==> src/rtl/multicycle_ctrl.sv <==
// Multi-cycle FETCH/DECODE/EXE/MEM/WB sequencer for the MIPS-subset datapath, with a retired-instruction counter.
// Optional build macro ILLEGAL_TRAP_EN: unknown instructions park the sequencer in ILL until reset (otherwise they retire as nop).
module multicycle_ctrl #(
    parameter int CNT_W    = 32,
    parameter int MEM_WAIT = 0
) (
    input  logic             clk,
    input  logic             reset,
    input  logic [31:0]      instr,
    input  logic             zero,
    output logic             ir_we,
    output logic             pc_we,
    output logic             cpc,
    output logic [1:0]       cpcop,
    output logic             isbeq,
    output logic [1:0]       regdst,
    output logic [3:0]       memtoreg,
    output logic             regwrite,
    output logic             memwrite,
    output logic             alusrc,
    output logic [1:0]       extop,
    output logic [1:0]       aluctrl,
    output logic [2:0]       state,
    output logic [CNT_W-1:0] retired
);

    typedef enum logic [2:0] {
        S_FETCH  = 3'd0,
        S_DECODE = 3'd1,
        S_EXE    = 3'd2,
        S_MEM    = 3'd3,
        S_WB     = 3'd4,
        S_ILL    = 3'd5
    } state_t;

    typedef enum logic [3:0] {
        K_NOP, K_ADDU, K_SUBU, K_ORI, K_LUI, K_LW, K_SW,
        K_BEQ, K_J, K_JAL, K_JR, K_BAD
    } kind_t;

`ifdef ILLEGAL_TRAP_EN
    localparam bit TRAP_EN = 1'b1;
`else
    localparam bit TRAP_EN = 1'b0;
`endif

    state_t     cur;
    kind_t      kind;
    logic [1:0] wait_cnt;
    logic       mem_done;
    logic       last;

    always_comb begin
        // NOTE: every signal assigned in a combinational block gets a default first, so no path can infer a latch.
        kind = K_BAD;
        if (instr == 32'd0) begin
            kind = K_NOP;
        end else begin
            case (instr[31:26])
                6'h00: begin
                    case (instr[5:0])
                        6'h21:   kind = K_ADDU;
                        6'h23:   kind = K_SUBU;
                        6'h08:   kind = K_JR;
                        default: kind = K_BAD;
                    endcase
                end
                6'h0d:   kind = K_ORI;
                6'h0f:   kind = K_LUI;
                6'h23:   kind = K_LW;
                6'h2b:   kind = K_SW;
                6'h04:   kind = K_BEQ;
                6'h02:   kind = K_J;
                6'h03:   kind = K_JAL;
                default: kind = K_BAD;
            endcase
        end
    end

    // Datapath fields depend only on the held instruction, so they stay flat for the whole instruction.
    always_comb begin
        alusrc   = 1'b0;
        extop    = 2'b00;
        aluctrl  = 2'b00;
        regdst   = 2'b00;
        memtoreg = 4'b0001;
        cpcop    = 2'b00;
        isbeq    = 1'b0;
        case (kind)
            K_ADDU: regdst = 2'b01;
            K_SUBU: begin regdst = 2'b01; aluctrl = 2'b01; end
            K_ORI:  begin alusrc = 1'b1; aluctrl = 2'b10; end
            K_LUI:  begin extop = 2'b10; memtoreg = 4'b0100; end
            K_LW:   begin alusrc = 1'b1; extop = 2'b01; memtoreg = 4'b0010; end
            K_SW:   begin alusrc = 1'b1; extop = 2'b01; end
            K_BEQ:  begin isbeq = 1'b1; aluctrl = 2'b01; cpcop = 2'b01; end
            K_J:    cpcop = 2'b10;
            K_JAL:  begin regdst = 2'b10; memtoreg = 4'b1000; cpcop = 2'b10; end
            K_JR:   cpcop = 2'b11;
            default: ;
        endcase
    end

    assign mem_done = (wait_cnt == 2'(MEM_WAIT));

    // last marks the final state of the instruction: the one cycle PC is written.
    always_comb begin
        last = 1'b0;
        case (cur)
            S_DECODE: last = (kind == K_J) || (kind == K_NOP) || ((kind == K_BAD) && !TRAP_EN);
            S_EXE:    last = (kind == K_BEQ) || (kind == K_JR);
            S_MEM:    last = (kind == K_SW) && mem_done;
            S_WB:     last = 1'b1;
            default:  last = 1'b0;
        endcase
    end

    always_ff @(posedge clk or posedge reset) begin
        // NOTE: sequential state uses non-blocking assignments so every register samples pre-edge values.
        if (reset) begin
            cur      <= S_FETCH;
            wait_cnt <= 2'd0;
            retired  <= '0;
        end else begin
            if (last) retired <= retired + CNT_W'(1);
            case (cur)
                S_FETCH: cur <= S_DECODE;
                S_DECODE: begin
                    case (kind)
                        K_ADDU, K_SUBU, K_ORI, K_LW, K_SW, K_BEQ, K_JR: cur <= S_EXE;
                        K_LUI, K_JAL: cur <= S_WB;
                        K_BAD:        cur <= TRAP_EN ? S_ILL : S_FETCH;
                        default:      cur <= S_FETCH;
                    endcase
                end
                S_EXE: begin
                    if (kind == K_LW || kind == K_SW) begin
                        cur      <= S_MEM;
                        wait_cnt <= 2'd0;
                    end else if (kind == K_ADDU || kind == K_SUBU || kind == K_ORI) begin
                        cur <= S_WB;
                    end else begin
                        cur <= S_FETCH;
                    end
                end
                S_MEM: begin
                    if (mem_done) cur <= (kind == K_LW) ? S_WB : S_FETCH;
                    else          wait_cnt <= wait_cnt + 2'd1;
                end
                S_WB:    cur <= S_FETCH;
                S_ILL:   cur <= S_ILL;
                default: cur <= S_FETCH;
            endcase
        end
    end

    // Enables are gated by reset so an aborted instruction can never leave a partial write.
    assign state    = cur;
    assign ir_we    = !reset && (cur == S_FETCH);
    assign pc_we    = !reset && last;
    assign regwrite = !reset && (cur == S_WB);
    assign memwrite = !reset && (cur == S_MEM) && (kind == K_SW) && mem_done;
    assign cpc      = !reset && (((cur == S_DECODE) && (kind == K_J))
                              || ((cur == S_EXE) && (kind == K_BEQ) && zero)
                              || ((cur == S_EXE) && (kind == K_JR))
                              || ((cur == S_WB) && (kind == K_JAL)));

endmodule

==> config.mk <==
export PLATFORM = asap7
export DESIGN_NAME = multicycle_ctrl
export DESIGN_NICKNAME = d
export VERILOG_FILES = /design/src/rtl/multicycle_ctrl.sv
export SDC_FILE = /design/constraint.sdc
export NUM_CORES = 1
export LEC_CHECK = 0
export ABC_AREA = 1
export BUFFER_PORTS_ARGS = -buffer_cell BUFx3_ASAP7_75t_R
export CORE_MARGIN = 1
export CORE_UTILIZATION = 52
export CORNER = BC
export DETAILED_ROUTE_END_ITERATION = 12
export PLACE_DENSITY_LB_ADDON = 0.25
export SYNTH_ARGS = -nofsm -noshare
export SYNTH_HDL_FRONTEND = slang
export SYNTH_SLANG_ARGS = --single-unit
==> constraint.sdc <==
# times in ps, capacitances in fF
create_clock -name clk -period 350 [get_ports clk]
set_clock_uncertainty 15 [all_clocks]
set_input_delay 70 -clock clk [delete_from_list [all_inputs] [get_ports clk]]
set_output_delay 70 -clock clk [all_outputs]
set_load 5 [all_outputs]
## Word-level counts from Yosys, hierarchy flattened

Memory sizes are Yosys's and may differ from the RTL's.
Index checks and enable logic that the tools add are counted.

- Bits in latches: 0
- Bits of input ports: 35
- Word-level logic and storage cells: 89
- Memories: 1
- RAM bits: 0
- Bits in read-only memories: 32
- Register bits after elaboration: 37
- Output and inout bits: 54

Memories:

| memory | depth | bits a word | read ports | clocked after memory_dff | write ports | RTL line | RTL |
|---|---|---|---|---|---|---|---|
| (no name shown) | 16 | 2 | 1 | 0 | 0 | 129 | `case (kind)` |

- Divide/modulo/power cells: 0
- Magnitude comparators: 0
- $add $sub $neg: 2
- Shifts and indexed selects: 0
- Multipliers: 0
- Bitwise logic cells: 0
- Reduce and logical (&&, ||, !) cells: 35
- Eq/ne operators: 29
- Multiplexer cells: 19

Operators with widths:

| operator | number |
|---|---|
| 32-bit by 1-bit adder with 32-bit output, second input constant | 1 |
| 32-bit zero test | 1 |
| 4-bit one-hot mux with 8 select lines | 1 |
| 6-bit equality test, second input constant | 4 |
| 4-bit one-hot mux with 3 select lines | 2 |
| 6-bit by 4-bit equality test with 1-bit output, second input constant | 3 |
| 4-bit by 3-bit equality test with 1-bit output, second input constant | 4 |
| 4-bit equality test, second input constant | 4 |
| 2-bit one-hot mux with 2 select lines | 4 |
| 3-bit one-hot mux with 5 select lines | 1 |
| 1-bit logical AND | 13 |
| 6-bit by 2-bit equality test with 1-bit output, second input constant | 2 |
| 3-bit two-way mux | 4 |
| 1-bit logical OR | 9 |
| 4-bit by 2-bit equality test with 1-bit output, second input constant | 2 |
| 2-bit OR reduction | 4 |
| 3-bit by 2-bit equality test with 1-bit output, second input constant | 2 |
| 3-bit equality test, second input constant | 2 |
| 6-bit by 3-bit equality test with 1-bit output, second input constant | 1 |
| 6-bit zero test | 1 |
| 2-bit != test, second input constant | 3 |
| 2-bit one-hot mux with 3 select lines | 1 |
| 4-bit by 1-bit equality test with 1-bit output, second input constant | 1 |
| 4-bit zero test | 1 |
| other kinds (12) | 14 |

## Longest topological paths before layout

Gate-level depths: netlist of the first run.

- Word-level depth: 11
- Gate-level depth with buffers: 15
- Mapped depth without buffers: 14

## Worst setup path before layout of the first run

OpenSTA, ideal clock, no wires.

- Path kind: input -> output
- Start point: in instr[30]
- End point: out pc_we
- Data required time: 265.0 ps
- Buffers on the path: 1
- Path slack: -17.3 ps
- Arrival: 282.3 ps
- Stages on the path: 13
- Cell sequence: NOR2x2 NAND2x1 NOR2x2 NOR3x1 NAND2x1 NOR2x1 NOR2x1 INVx2 NOR2x2 INVx2 NAND2x2 BUFx4f OA21x2

- Longest elaborated chain between the ends: 8
- Elaborated cells on any way between the ends: 23
- Those cells by class: eq/ne (12); mux (3); reduce/logical (8)

Ends and longest elaborated chain:

| what | RTL line | RTL |
|---|---|---|
| start, declared | 9 | `input logic [31:0] instr,` |
| 6-bit by 2-bit equality test with 1-bit output, or another cell as far along | 59 | `case (instr[31:26])` |
| 4-bit one-hot mux with 8 select lines | 59 |  |
| 4-bit two-way mux * | 56 | `if (instr == 32'd0) begin` |
| 4-bit equality test / 4-bit zero test (equally long branches) | 110 | `S_DECODE: last = (kind == K_J) \|\| (kind == K_NOP) \|\| ((kind == K_BAD) && !TRAP_EN);` |
| 1-bit logical OR (2 in a row) | 110 |  |
| 1-bit one-hot mux with 4 select lines * | 109 | `case (cur)` |
| 1-bit logical AND * | 160 | `assign pc_we = !reset && last;` |
| end, declared | 12 | `output logic pc_we,` |

Mark *: on every way between the ends. The rest lies on a longest branch, timed or not.

## Worst setup path in the final report of the first run

- Start point: in instr[28]
- End point: out pc_we

Same word-level chain as after synthesis.

==> metrics.csv, run 1 <==
stage,metric,value,unit
power,VDD IR max,4.39,mV
timing,crit path time final,344,ps
setup_path,worst flop-to-flop path startpoint,retired[0],
power,Clock Power Share,0.185,
placement,Placer Congestion,0.516,
die,initial core utilization,0.534,
setup_path,CP Launch Type,input pin,
power,Reg power frac,0.216,
finish,Layout area overhead,28.8,%
placement,# port buffers,88,
global_route,largest net degree at the start of global routing,33,
outcome,status,finished clean,
setup_path,CP Capture Type,output port,
clock_network,hold buffers post-CTS,0,
placement,post-placement cell count,697,
setup_path,crit path launch,instr[28],
route,via count,4456,
route,drt wl/cell,1.69,um
route,Pre-antenna DRT Iters,3,
finish,antenna fix cells,0,
route,Antenna Violating Nets Remaining,0,
setup_path,CP required,265,ps
yosys,Syn Area/Cell,0.129,um^2
setup_path,Crit path max-delay family,simple AND/OR/NAND/NOR gates,
clock_network,clock buffer depth,2,
yosys,ys async rst share,1.00,
clock_network,CTS tree,built,
finish,share of layout cells above drive strength 1,0.430,
global_route,overall routing resource usage,0.0913,
die,Die Ht,12.8,um
clock_network,H-tree depth,2,
yosys,Yosys reg bits,37,
setup_path,Worst Path Max Fanout,4,
finish,area of the multi-input gates,41.8,um^2
power,combinational group share of total power,0.599,
yosys,Mapped Cells,469,
clock_network,Num CTS Buffers,5,
timing,Final setup viols,0,
timing,Slew @ Worst Pin,103,ps
route,Iter 0 DRT Violations,66,
power,net switching power,0.302,mW
job,max-cap violations,0,
die,FP Rows,39,
finish,register area,14.0,um^2
timing,final period utilization,0.982,
global_route,grt total ovfl,0,
clock_network,clock sink total,37,
yosys,Main synth FF type,DFFASRHQNx1,
finish,"non-filler cells, final",722,
setup_path,Critical Path Max Stage Delay,19,ps
placement,Place WS,-3.66,ps
route,Detailed Route WL,1.22,mm
route,vias per cell,6.17,
yosys,sequential-to-total area share from yosys stat,0.232,
finish,nets@finish,679,
power,PD cells,7740,nW/um^2
placement,DP HPWL,984,um
timing,hold slack,15.7,ps
power,Pint,0.300,mW
timing,relative slew slack,0.679,
power,Pleak,49.5,nW
global_route,first-pass GRT wire length,1.99,mm
finish,design area,77.8,um^2
timing,min setup slack post-route,6.42,ps
setup_path,Worst Path Arrival,259,ps
power,Pwr Total,0.603,mW
clock_network,clock-pin slew on the worst setup and hold paths,18,ps
die,I/O pin count,89,
die,Die X,12.8,um
finish,filler instances,599,
placement,Area after DPL,74.3,um^2
yosys,synthesized cell area,60.4,um^2
yosys,synth warn,1,
setup_path,Crit Path Class,in2out,
clock_network,clock latency on the worst-skew pair,42,ps
yosys,Netlist cell types,29,
power,Switching Fraction,0.502,
min_path,Hold Path Class,in2async,
clock_network,Root Driver,BUFx4,
die,full die area,163,um^2
setup_path,CP Buf/Inv Count,4,
route,DRC viols,0,
setup_path,slowest CP cell,NAND2x1,
setup_path,crit path cell chain,"BUFx6f, NOR2x2, BUFx6f, NAND2x2, NAND2x2, NOR2x1, NAND2x1, AOI21x1, NAND2x1, NOR2x2, INVx2, NAND2x2, OA21x2, BUFx6f",
timing,max frequency,2910,MHz
timing,max-slew violation count,0,
global_route,number of global-route vias before repair,4303,
die,CORE AREA,113,um^2
timing,Fin. Hold Viols,0,
## power by group through the flow
stage	Combinational [mW]	Sequential, mW	Clock (mW)
floorplan	0.284	0.132	0
global placement	0.341	0.133	0
detailed placement	0.345	0.133	0
CTS	0.345	0.130	0.113
global route	0.374	0.131	0.117
finish	0.361	0.130	0.112
## metal layers
metal	global-route usage	routed length, um	share of wire
M7	0	0	0
M6	0	0	0
M5	0.0203	33	0.027
M4	0.0355	106	0.087
M3	0.201	664	0.55
M2	0.185	414	0.34
## worst register-to-register path, stage delays in order (launching register included)
cell and delay (ps):
DFFASRHQNx1 55, NOR2x1 19, NAND2x1 23, NOR3x1 35
NAND2x1 42, NOR3x1 27, NAND2x1 13, XOR2x2 26
OAI21x1 10, NAND2x2 12
## cell type report
class | count | area share
Multi-Input combinational cell | 342 | 0.537
Sequential cell | 37 | 0.180
Timing Repair Buffer | 147 | 0.176
Inverter | 74 | 0.0468
Tap cell | 78 | 0.0292
Tie cell | 37 | 0.0208
Clock buffer | 6 | 0.00955
Clock inverter | 1 | 0.000937
## Yosys cell counts, types with 4 or more instances
master / count / share of area
NOR2x2: 8 / 0.019
BUFx3: 4 / 0.0058
OA21x2: 5 / 0.0084
OAI21x1: 38 / 0.073
NAND3x1: 47 / 0.12
AND2x2: 6 / 0.0087
NAND2x1: 52 / 0.075
NOR3x1: 10 / 0.027
AOI21x1: 9 / 0.017
NOR2x1: 66 / 0.096
NAND2x2: 33 / 0.080
INVx2: 19 / 0.018
OR4x1: 4 / 0.0068
AND3x1: 20 / 0.029
DFFASRHQNx1: 37 / 0.23
AO21x1: 6 / 0.0087
INVx1: 53 / 0.038
XOR2x2: 30 / 0.080
## worst paths after layout
check,slack [ps],to,cells after the start
max,6,pc_we,14
min,16,state[2],2
max reg2reg,58,retired[26],9
min reg2reg,39,retired[0],2
max in group asynchronous,250,retired[26],3
min in group clk,39,retired[0],2
## layout by cell type, fill, tap and decap left out, types with 3 or more instances in the layout
cell type    instances
BUFx3              132
NAND2x1             44
TIEHIx1             37
AND3x1              20
BUFx6f              13
DFFASRHQNx1         37
AOI21x1              9
INVx1               49
AND2x2               6
OR4x1                4
NOR3x1              10
AND4x1               3
NAND2x2             41
XOR2x2              30
AO21x1               6
NAND3x1             44
NOR2x1              64
OA21x2               5
OAI21x1             38
NAND3x2              4
NOR2x2              10
BUFx4                5
INVx2               23
## state kept, by name, summed over array words and instances (netlist names)
register / cells
state: 3
retired: 32
wait_cnt: 2
## repair_timing
item                       in CTS  in global routing
pin swaps                       5                 27
setup buffers                   3                 15
gates resized for setup         0                 28
cloned                          0                  0
setup endpoints to repair       2                  2
## kinds of logic (layout without fill, tap and decap cells)
family | after synthesis | in the layout | share of synthesized area
compound gates | 58 | 58 | 0.108
xor+xnor | 30 | 30 | 0.0796
buf+inv | 89 | 228 | 0.0921
simple gates | 254 | 254 | 0.488
flops | 37 | 37 | 0.232
other cells | 1 | 37 | 0.000724
## through the flow
step	TNS, ps	util
floorplan	-22.6	-
global placement	-0.0164	0.656
detailed placement	-7.01	0.656
CTS	0	0.666
global route	-1.65	0.688
finish	0	0.688
No activity file was read; power rests on OpenSTA's default activity.
==> run 2, diff against run 1 <==
--- a/config.mk
+++ b/config.mk
@@ -7,11 +7,10 @@
 export LEC_CHECK = 0
 export ABC_AREA = 1
 export BUFFER_PORTS_ARGS = -buffer_cell BUFx3_ASAP7_75t_R
-export CORE_MARGIN = 1
 export CORE_UTILIZATION = 52
 export CORNER = BC
 export DETAILED_ROUTE_END_ITERATION = 12
-export PLACE_DENSITY_LB_ADDON = 0.25
+export PLACE_DENSITY_LB_ADDON = 0.15
 export SYNTH_ARGS = -nofsm -noshare
 export SYNTH_HDL_FRONTEND = slang
 export SYNTH_SLANG_ARGS = --single-unit
==> metrics.csv, run 2 (synthesis results as in run 1) <==
stage,metric,value,unit,change
route,DRC viols,0,,unchanged
die,full die area,163,um^2,unchanged
setup_path,CP required,265,ps,about the same
finish,Largest register FFs,32,,unchanged
power,combinational group share of total power,0.607,,+0.008
route,Iter 0 DRT Violations,74,,+12%
setup_path,Crit Path Class,in2out,,
timing,Slew @ Worst Pin,94.1,ps,-8.68 ps
placement,post-placement cell count,699,,+0.29%
global_route,overall routing resource usage,0.0897,,-0.00158
finish,area of the multi-input gates,41.6,um^2,-0.45%
die,initial core utilization,0.534,,unchanged
finish,design area,77.8,um^2,about the same
power,Pleak,49.7,nW,+0.42%
finish,antenna fix cells,0,,unchanged
route,via count,4363,,-2.1%
die,FP Rows,39,,unchanged
setup_path,slowest CP cell,OA21x2,,
route,Pre-antenna DRT Iters,3,,unchanged
setup_path,"most used cell, CP",NAND2x1,,
setup_path,Worst Path Arrival,259,ps,about the same
min_path,Hold Path Class,in2async,,
global_route,first-pass GRT wire length,1.95,mm,-1.8%
power,PD cells,7660,nW/um^2,-1.1%
clock_network,clock latency on the worst-skew pair,42,ps,about the same
clock_network,CTS tree,built,,
timing,max frequency,2910,MHz,about the same
setup_path,crit path cell chain,"BUFx4f, NAND2x2, NOR2x2, NAND2x1, NAND2x2, NOR2x1, NAND2x1, NAND2x1, NOR2x1, NAND2x1, AOI21x1, OA21x2, BUFx6f",,
die,Die Ht,12.8,um,unchanged
finish,final core utilization,0.688,,about the same
finish,nets@finish,679,,unchanged
power,Clock Power Share,0.174,,-0.011
finish,register area,14.0,um^2,unchanged
power,net switching power,0.298,mW,-1.5%
placement,# port buffers,88,,unchanged
timing,RSZ-0062 raised after global routing,yes,,
finish,"commonest cells after routing, fill and taps aside","BUFx3 (131), NOR2x1 (64), INVx1 (49), NAND2x1 (45), NAND3x1 (45)",,
power,Reg power frac,0.219,,+0.003
setup_path,Critical Path Max Stage Delay,22,ps,+2 ps
global_route,grt total ovfl,0,,unchanged
route,Detailed Route WL,1.17,mm,-4.0%
clock_network,Root Driver,BUFx4,,
power,VDD IR max,3.58,mV,-18%
timing,max-slew violation count,0,,unchanged
setup_path,CP Launch Type,input pin,,
placement,Placer Congestion,0.531,,+2.8%
setup_path,CP Capture Type,output port,,
clock_network,clock sink total,37,,unchanged
timing,min setup slack post-route,6.39,ps,-0.0239 ps
job,max-cap violations,0,,unchanged
clock_network,clock buffer depth,2,,unchanged
timing,final period utilization,0.982,,about the same
outcome,status,finished clean,,
clock_network,clock-pin slew on the worst setup and hold paths,16,ps,-2 ps
timing,relative slew slack,0.706,,+0.0271
finish,filler instances,628,,+4.8%
finish,share of layout cells above drive strength 1,0.427,,-0.00311
placement,Area after DPL,74.6,um^2,+0.47%
finish,Largest Register,retired,,
finish,"commonest non-fill, non-tap cell in the layout",BUFx3,,
route,vias per cell,6.04,,-2.1%
timing,Final setup viols,0,,unchanged
global_route,number of global-route vias before repair,4360,,+1.3%
timing,Fin. Hold Viols,0,,unchanged
route,drt wl/cell,1.62,um,-4.0%
clock_network,H-tree depth,2,,unchanged
route,Antenna Violating Nets Remaining,0,,unchanged
timing,crit path time final,344,ps,+0.0239 ps
power,Switching Fraction,0.500,,-0.00146
die,I/O pin count,89,,unchanged
clock_network,Num CTS Buffers,5,,unchanged
power,Pint,0.298,mW,-0.88%
die,Die X,12.8,um,unchanged
finish,Layout area overhead,28.7,%,about the same
global_route,largest net degree at the start of global routing,33,,unchanged
die,CORE AREA,113,um^2,unchanged
timing,final setup TNS,0,ps,unchanged
finish,"non-filler cells, final",722,,unchanged
setup_path,Worst Path Max Fanout,4,,unchanged
placement,DP HPWL,963,um,-2.1%
placement,Place WS,-4.99,ps,-1.34 ps
run 2: what timing repair did:
action                                  CTS  global route
hold buffers                              0             0
setup buffers                             5            12
pin swaps                                 9            32
resized for setup                         3            22
endpoints found under the setup margin    2             2
endpoints found under the hold margin     0             0
run 2: layer usage:
layer	track usage	share of wire	wire [um]	up-vias
M2	0.179	0.34	392	2353
M6	0	0	0	0
M4	0.0311	0.088	103	37
M3	0.201	0.55	639	196
M1	-	-	-	1777
M5	0.0236	0.030	35	0
M7	0	0	0	-
run 2: area by class of cell:
| class | instances | share of cell area |
|---|---|---|
| clock buffers | 7 | 0.00974 |
| tie cells | 37 | 0.0208 |
| multi-input cells | 342 | 0.535 |
| repair buffers | 147 | 0.178 |
| inverters | 74 | 0.0470 |
| well taps | 78 | 0.0292 |
| flip-flops and latches | 37 | 0.180 |
run 2: power by group through the flow:
| stage | combinational, mW | clock, mW | sequential, mW |
|---|---|---|---|
| floorplan | 0.284 | 0 | 0.132 |
| global placement | 0.349 | 0 | 0.133 |
| detailed placement | 0.352 | 0 | 0.133 |
| CTS | 0.358 | 0.105 | 0.131 |
| global route | 0.375 | 0.110 | 0.132 |
| finish | 0.362 | 0.103 | 0.131 |
run 2: metrics by stage:
step           power [mW]  hold slack (ps)
2_1_floorplan       0.416             36.9
3_3_place_gp        0.482             38.7
4_1_cts             0.594             17.8
5_1_grt             0.617             17.2
6_report            0.596             18.6
3_5_place_dp        0.485             39.5
run 2: final timing paths:
path,from,endpoint,slack [ps],cells past startpoint
max,instr[27],pc_we,6,13
min,reset,state[2],19,2
max reg2reg,state[0],retired[25],56,11
min reg2reg,retired[0],retired[0],40,2
max in group asynchronous,reset,retired[20],249,3
min in group clk,retired[0],retired[0],40,2
run 2: critical path, delay by kind of cell:
family	cells	cell delay, ps
buffers and inverters	2	28
and+or+nand+nor	9	118
AOI/OAI and AO/OA	2	38
==> run 3, diff against run 2 <==
--- a/config.mk
+++ b/config.mk
@@ -6,8 +6,9 @@
 export NUM_CORES = 1
 export LEC_CHECK = 0
 export ABC_AREA = 1
+export ABC_CLOCK_PERIOD_IN_PS = 431
 export BUFFER_PORTS_ARGS = -buffer_cell BUFx3_ASAP7_75t_R
-export CORE_UTILIZATION = 52
+export CORE_UTILIZATION = 60
 export CORNER = BC
 export DETAILED_ROUTE_END_ITERATION = 12
 export PLACE_DENSITY_LB_ADDON = 0.15
==> constraint.sdc (replaced) <==
# times in ps, capacitances in fF
create_clock -name clk -period 431 [get_ports clk]
set_clock_uncertainty 15 [all_clocks]
set_input_delay 86.2 -clock clk [delete_from_list [all_inputs] [get_ports clk]]
set_output_delay 86.2 -clock clk [all_outputs]
set_load 5 [all_outputs]
==> metrics.csv, run 3 (synthesis results as in run 1) <==
stage,metric,value,unit,change
outcome,status,finished clean,,
setup_path,slowest CP cell,NAND3x2,,
route,vias per cell,6.26,,+3.5%
finish,nets@finish,628,,-7.5%
clock_network,Root Driver,BUFx2,,
timing,max-slew violation count,0,,unchanged
die,Die X,12.0,um,-5.8%
min_path,Hold Path End,retired[0],,
die,full die area,145,um^2,-11%
min_path,Hold Path Class,reg2reg,,
global_route,overall routing resource usage,0.0961,,+0.00640
die,initial core utilization,0.623,,+0.0883
global_route,number of global-route vias before repair,4171,,-4.3%
route,drt wl/cell,1.66,um,+2.8%
setup_path,CP required,330,ps,+65 ps
clock_network,clock sink total,37,,unchanged
timing,Final setup viols,0,,unchanged
timing,RSZ-0062 raised after global routing,no,,
min_path,hold wc startpoint,retired[0],,
clock_network,total setup buffers inserted after CTS,0,,-5
clock_network,clock-pin slew on the worst setup and hold paths,28,ps,+12 ps
global_route,largest net degree at the start of global routing,33,,unchanged
setup_path,register-to-register setup slack,138,ps,+82 ps
finish,Layout area overhead,17.9,%,
placement,Placer Congestion,0.529,,-0.26%
setup_path,Worst Path Arrival,304,ps,+46 ps
finish,Largest register FFs,32,,unchanged
die,I/O pin count,89,,unchanged
setup_path,worst flop-to-flop path startpoint,retired[0],,
global_route,first-pass GRT wire length,1.87,mm,-4.0%
min_path,hold path depth,2,,
finish,"non-filler cells, final",666,,-7.8%
setup_path,CP Launch Type,input pin,,
die,CORE AREA,97.1,um^2,-14%
setup_path,CP Capture Type,output port,,
die,Die Ht,12.0,um,-5.8%
setup_path,"most used cell, CP",NOR2x2,,
timing,min setup slack post-route,25.5,ps,+19.1 ps
power,Pleak,42.3,nW,-15%
setup_path,Worst Path Max Fanout,8,,+4
placement,DP HPWL,914,um,-5.1%
clock_network,CTS tree,built,,
finish,final core utilization,0.734,,+0.0464
setup_path,worst r2r dst,retired[26],,
clock_network,Num CTS Buffers,5,,unchanged
timing,max frequency,2470,MHz,
setup_path,Crit Path Class,in2out,,
finish,"commonest non-fill, non-tap cell in the layout",BUFx3,,
power,PD cells,6240,nW/um^2,-18%
route,Detailed Route WL,1.11,mm,-5.2%
setup_path,CP Buf/Inv Count,5,,+3
clock_network,hold buffers post-CTS,0,,unchanged
finish,"commonest cells after routing, fill and taps aside","BUFx3 (95), NOR2x1 (66), INVx1 (53), NAND2x1 (52), NAND3x1 (47)",,
power,VDD IR max,2.65,mV,-26%
route,Antenna Violating Nets Remaining,0,,unchanged
timing,Slew @ Worst Pin,101,ps,+7.00 ps
timing,relative slew slack,0.684,,-0.0219
clock_network,post-cts resize count,0,,-3
clock_network,clock buffer depth,2,,unchanged
placement,post-placement cell count,658,,-5.9%
route,via count,4167,,-4.5%
route,DRC viols,0,,unchanged
setup_path,crit path cell chain,"BUFx3, NOR2x2, NAND3x2, NOR2x2, INVx1, OAI21x1, NAND2x1, NOR2x1, INVx2, NOR2x2, INVx2, NAND2x2, OA21x2, BUFx3",,
finish,antenna fix cells,0,,unchanged
setup_path,Critical Path Max Stage Delay,29,ps,+7 ps
timing,Fin. Hold Viols,0,,unchanged
clock_network,clock latency on the worst-skew pair,40,ps,-2 ps
global_route,grt total ovfl,0,,unchanged
setup_path,R2R cell count,9,,-2
timing,crit path time final,405,ps,
setup_path,Crit path max-delay family,simple AND/OR/NAND/NOR gates,,
placement,# port buffers,88,,unchanged
route,Pre-antenna DRT Iters,2,,-1
job,max-cap violations,0,,unchanged
finish,Largest Register,retired,,
finish,share of layout cells above drive strength 1,0.354,,-0.0735
route,Iter 0 DRT Violations,41,,-45%
clock_network,H-tree depth,2,,unchanged
die,FP Rows,36,,-7.7%
timing,final period utilization,0.941,,
placement,Place WS,26.0,ps,+31.0 ps
timing,final setup TNS,0,ps,unchanged
-- run 3: changes by cell type in the layout (fill, tap and decap cells not counted), sizes merged --
cell  previous run  this run
INV             74        75
BUF            154       103
-- run 3: worst register-to-register path, stage delays in order, from the launching register on --
cell and delay [ps]:
DFFASRHQNx1 57, NOR2x1 19, NAND2x1 23, NOR3x1 34, NAND2x1 41, NOR3x1 28
NAND2x1 14, XOR2x2 26, OAI21x1 11, NAND2x2 12
-- run 3: how the worst max path moves through the flow --
stage	slack, ps	cells after the start	to	start
6_report	26	14	pc_we	instr[30]
5_1_grt	17	14	pc_we	instr[30]
4_1_cts	26	14	pc_we	instr[30]
3_5_place_dp	26	14	pc_we	instr[30]
3_3_place_gp	30	14	pc_we	instr[26]
2_1_floorplan	31	13	pc_we	instr[30]
-- run 3: metal layers --
metal / routed length [um] / up-vias / track usage
M1: - / 1678 / -
M2: 377 / 2242 / 0.193
M3: 593 / 206 / 0.215
M4: 103 / 41 / 0.0331
M5: 34 / 0 / 0.0227
M6: 0 / 0 / 0
M7: 0 / - / 0
-- run 3: stage by stage --
stage / cell area (um^2) / power (mW) / hold WS, ps
after global placement: 70.6 / 0.371 / 38.5
after global routing: 71.3 / 0.461 / 41.5
after detailed placement: 70.6 / 0.374 / 39.1
after floorplan: 62.0 / 0.335 / 36.9
final: 71.3 / 0.445 / 39.8
after CTS: 71.3 / 0.448 / 40.1
-- run 3: power breakdown --
group / internal, mW / leakage (nW) / total [mW] / switching [mW]
clock network: 0.0303 / 0.462 / 0.0754 / 0.0451
registers: 0.0933 / 3.75 / 0.105 / 0.0122
logic: 0.0843 / 38.1 / 0.264 / 0.180
-- run 3: layout make-up --
type	instances	area, um^2
inverters	74	3.59
well taps	72	2.10
repair buffers	96	8.46
clock inverters	1	0.0729
flip-flops and latches	37	14.0
clock buffers	7	0.612
fillers	551	25.8
tie cells	37	1.62
multi-input cells	342	40.8
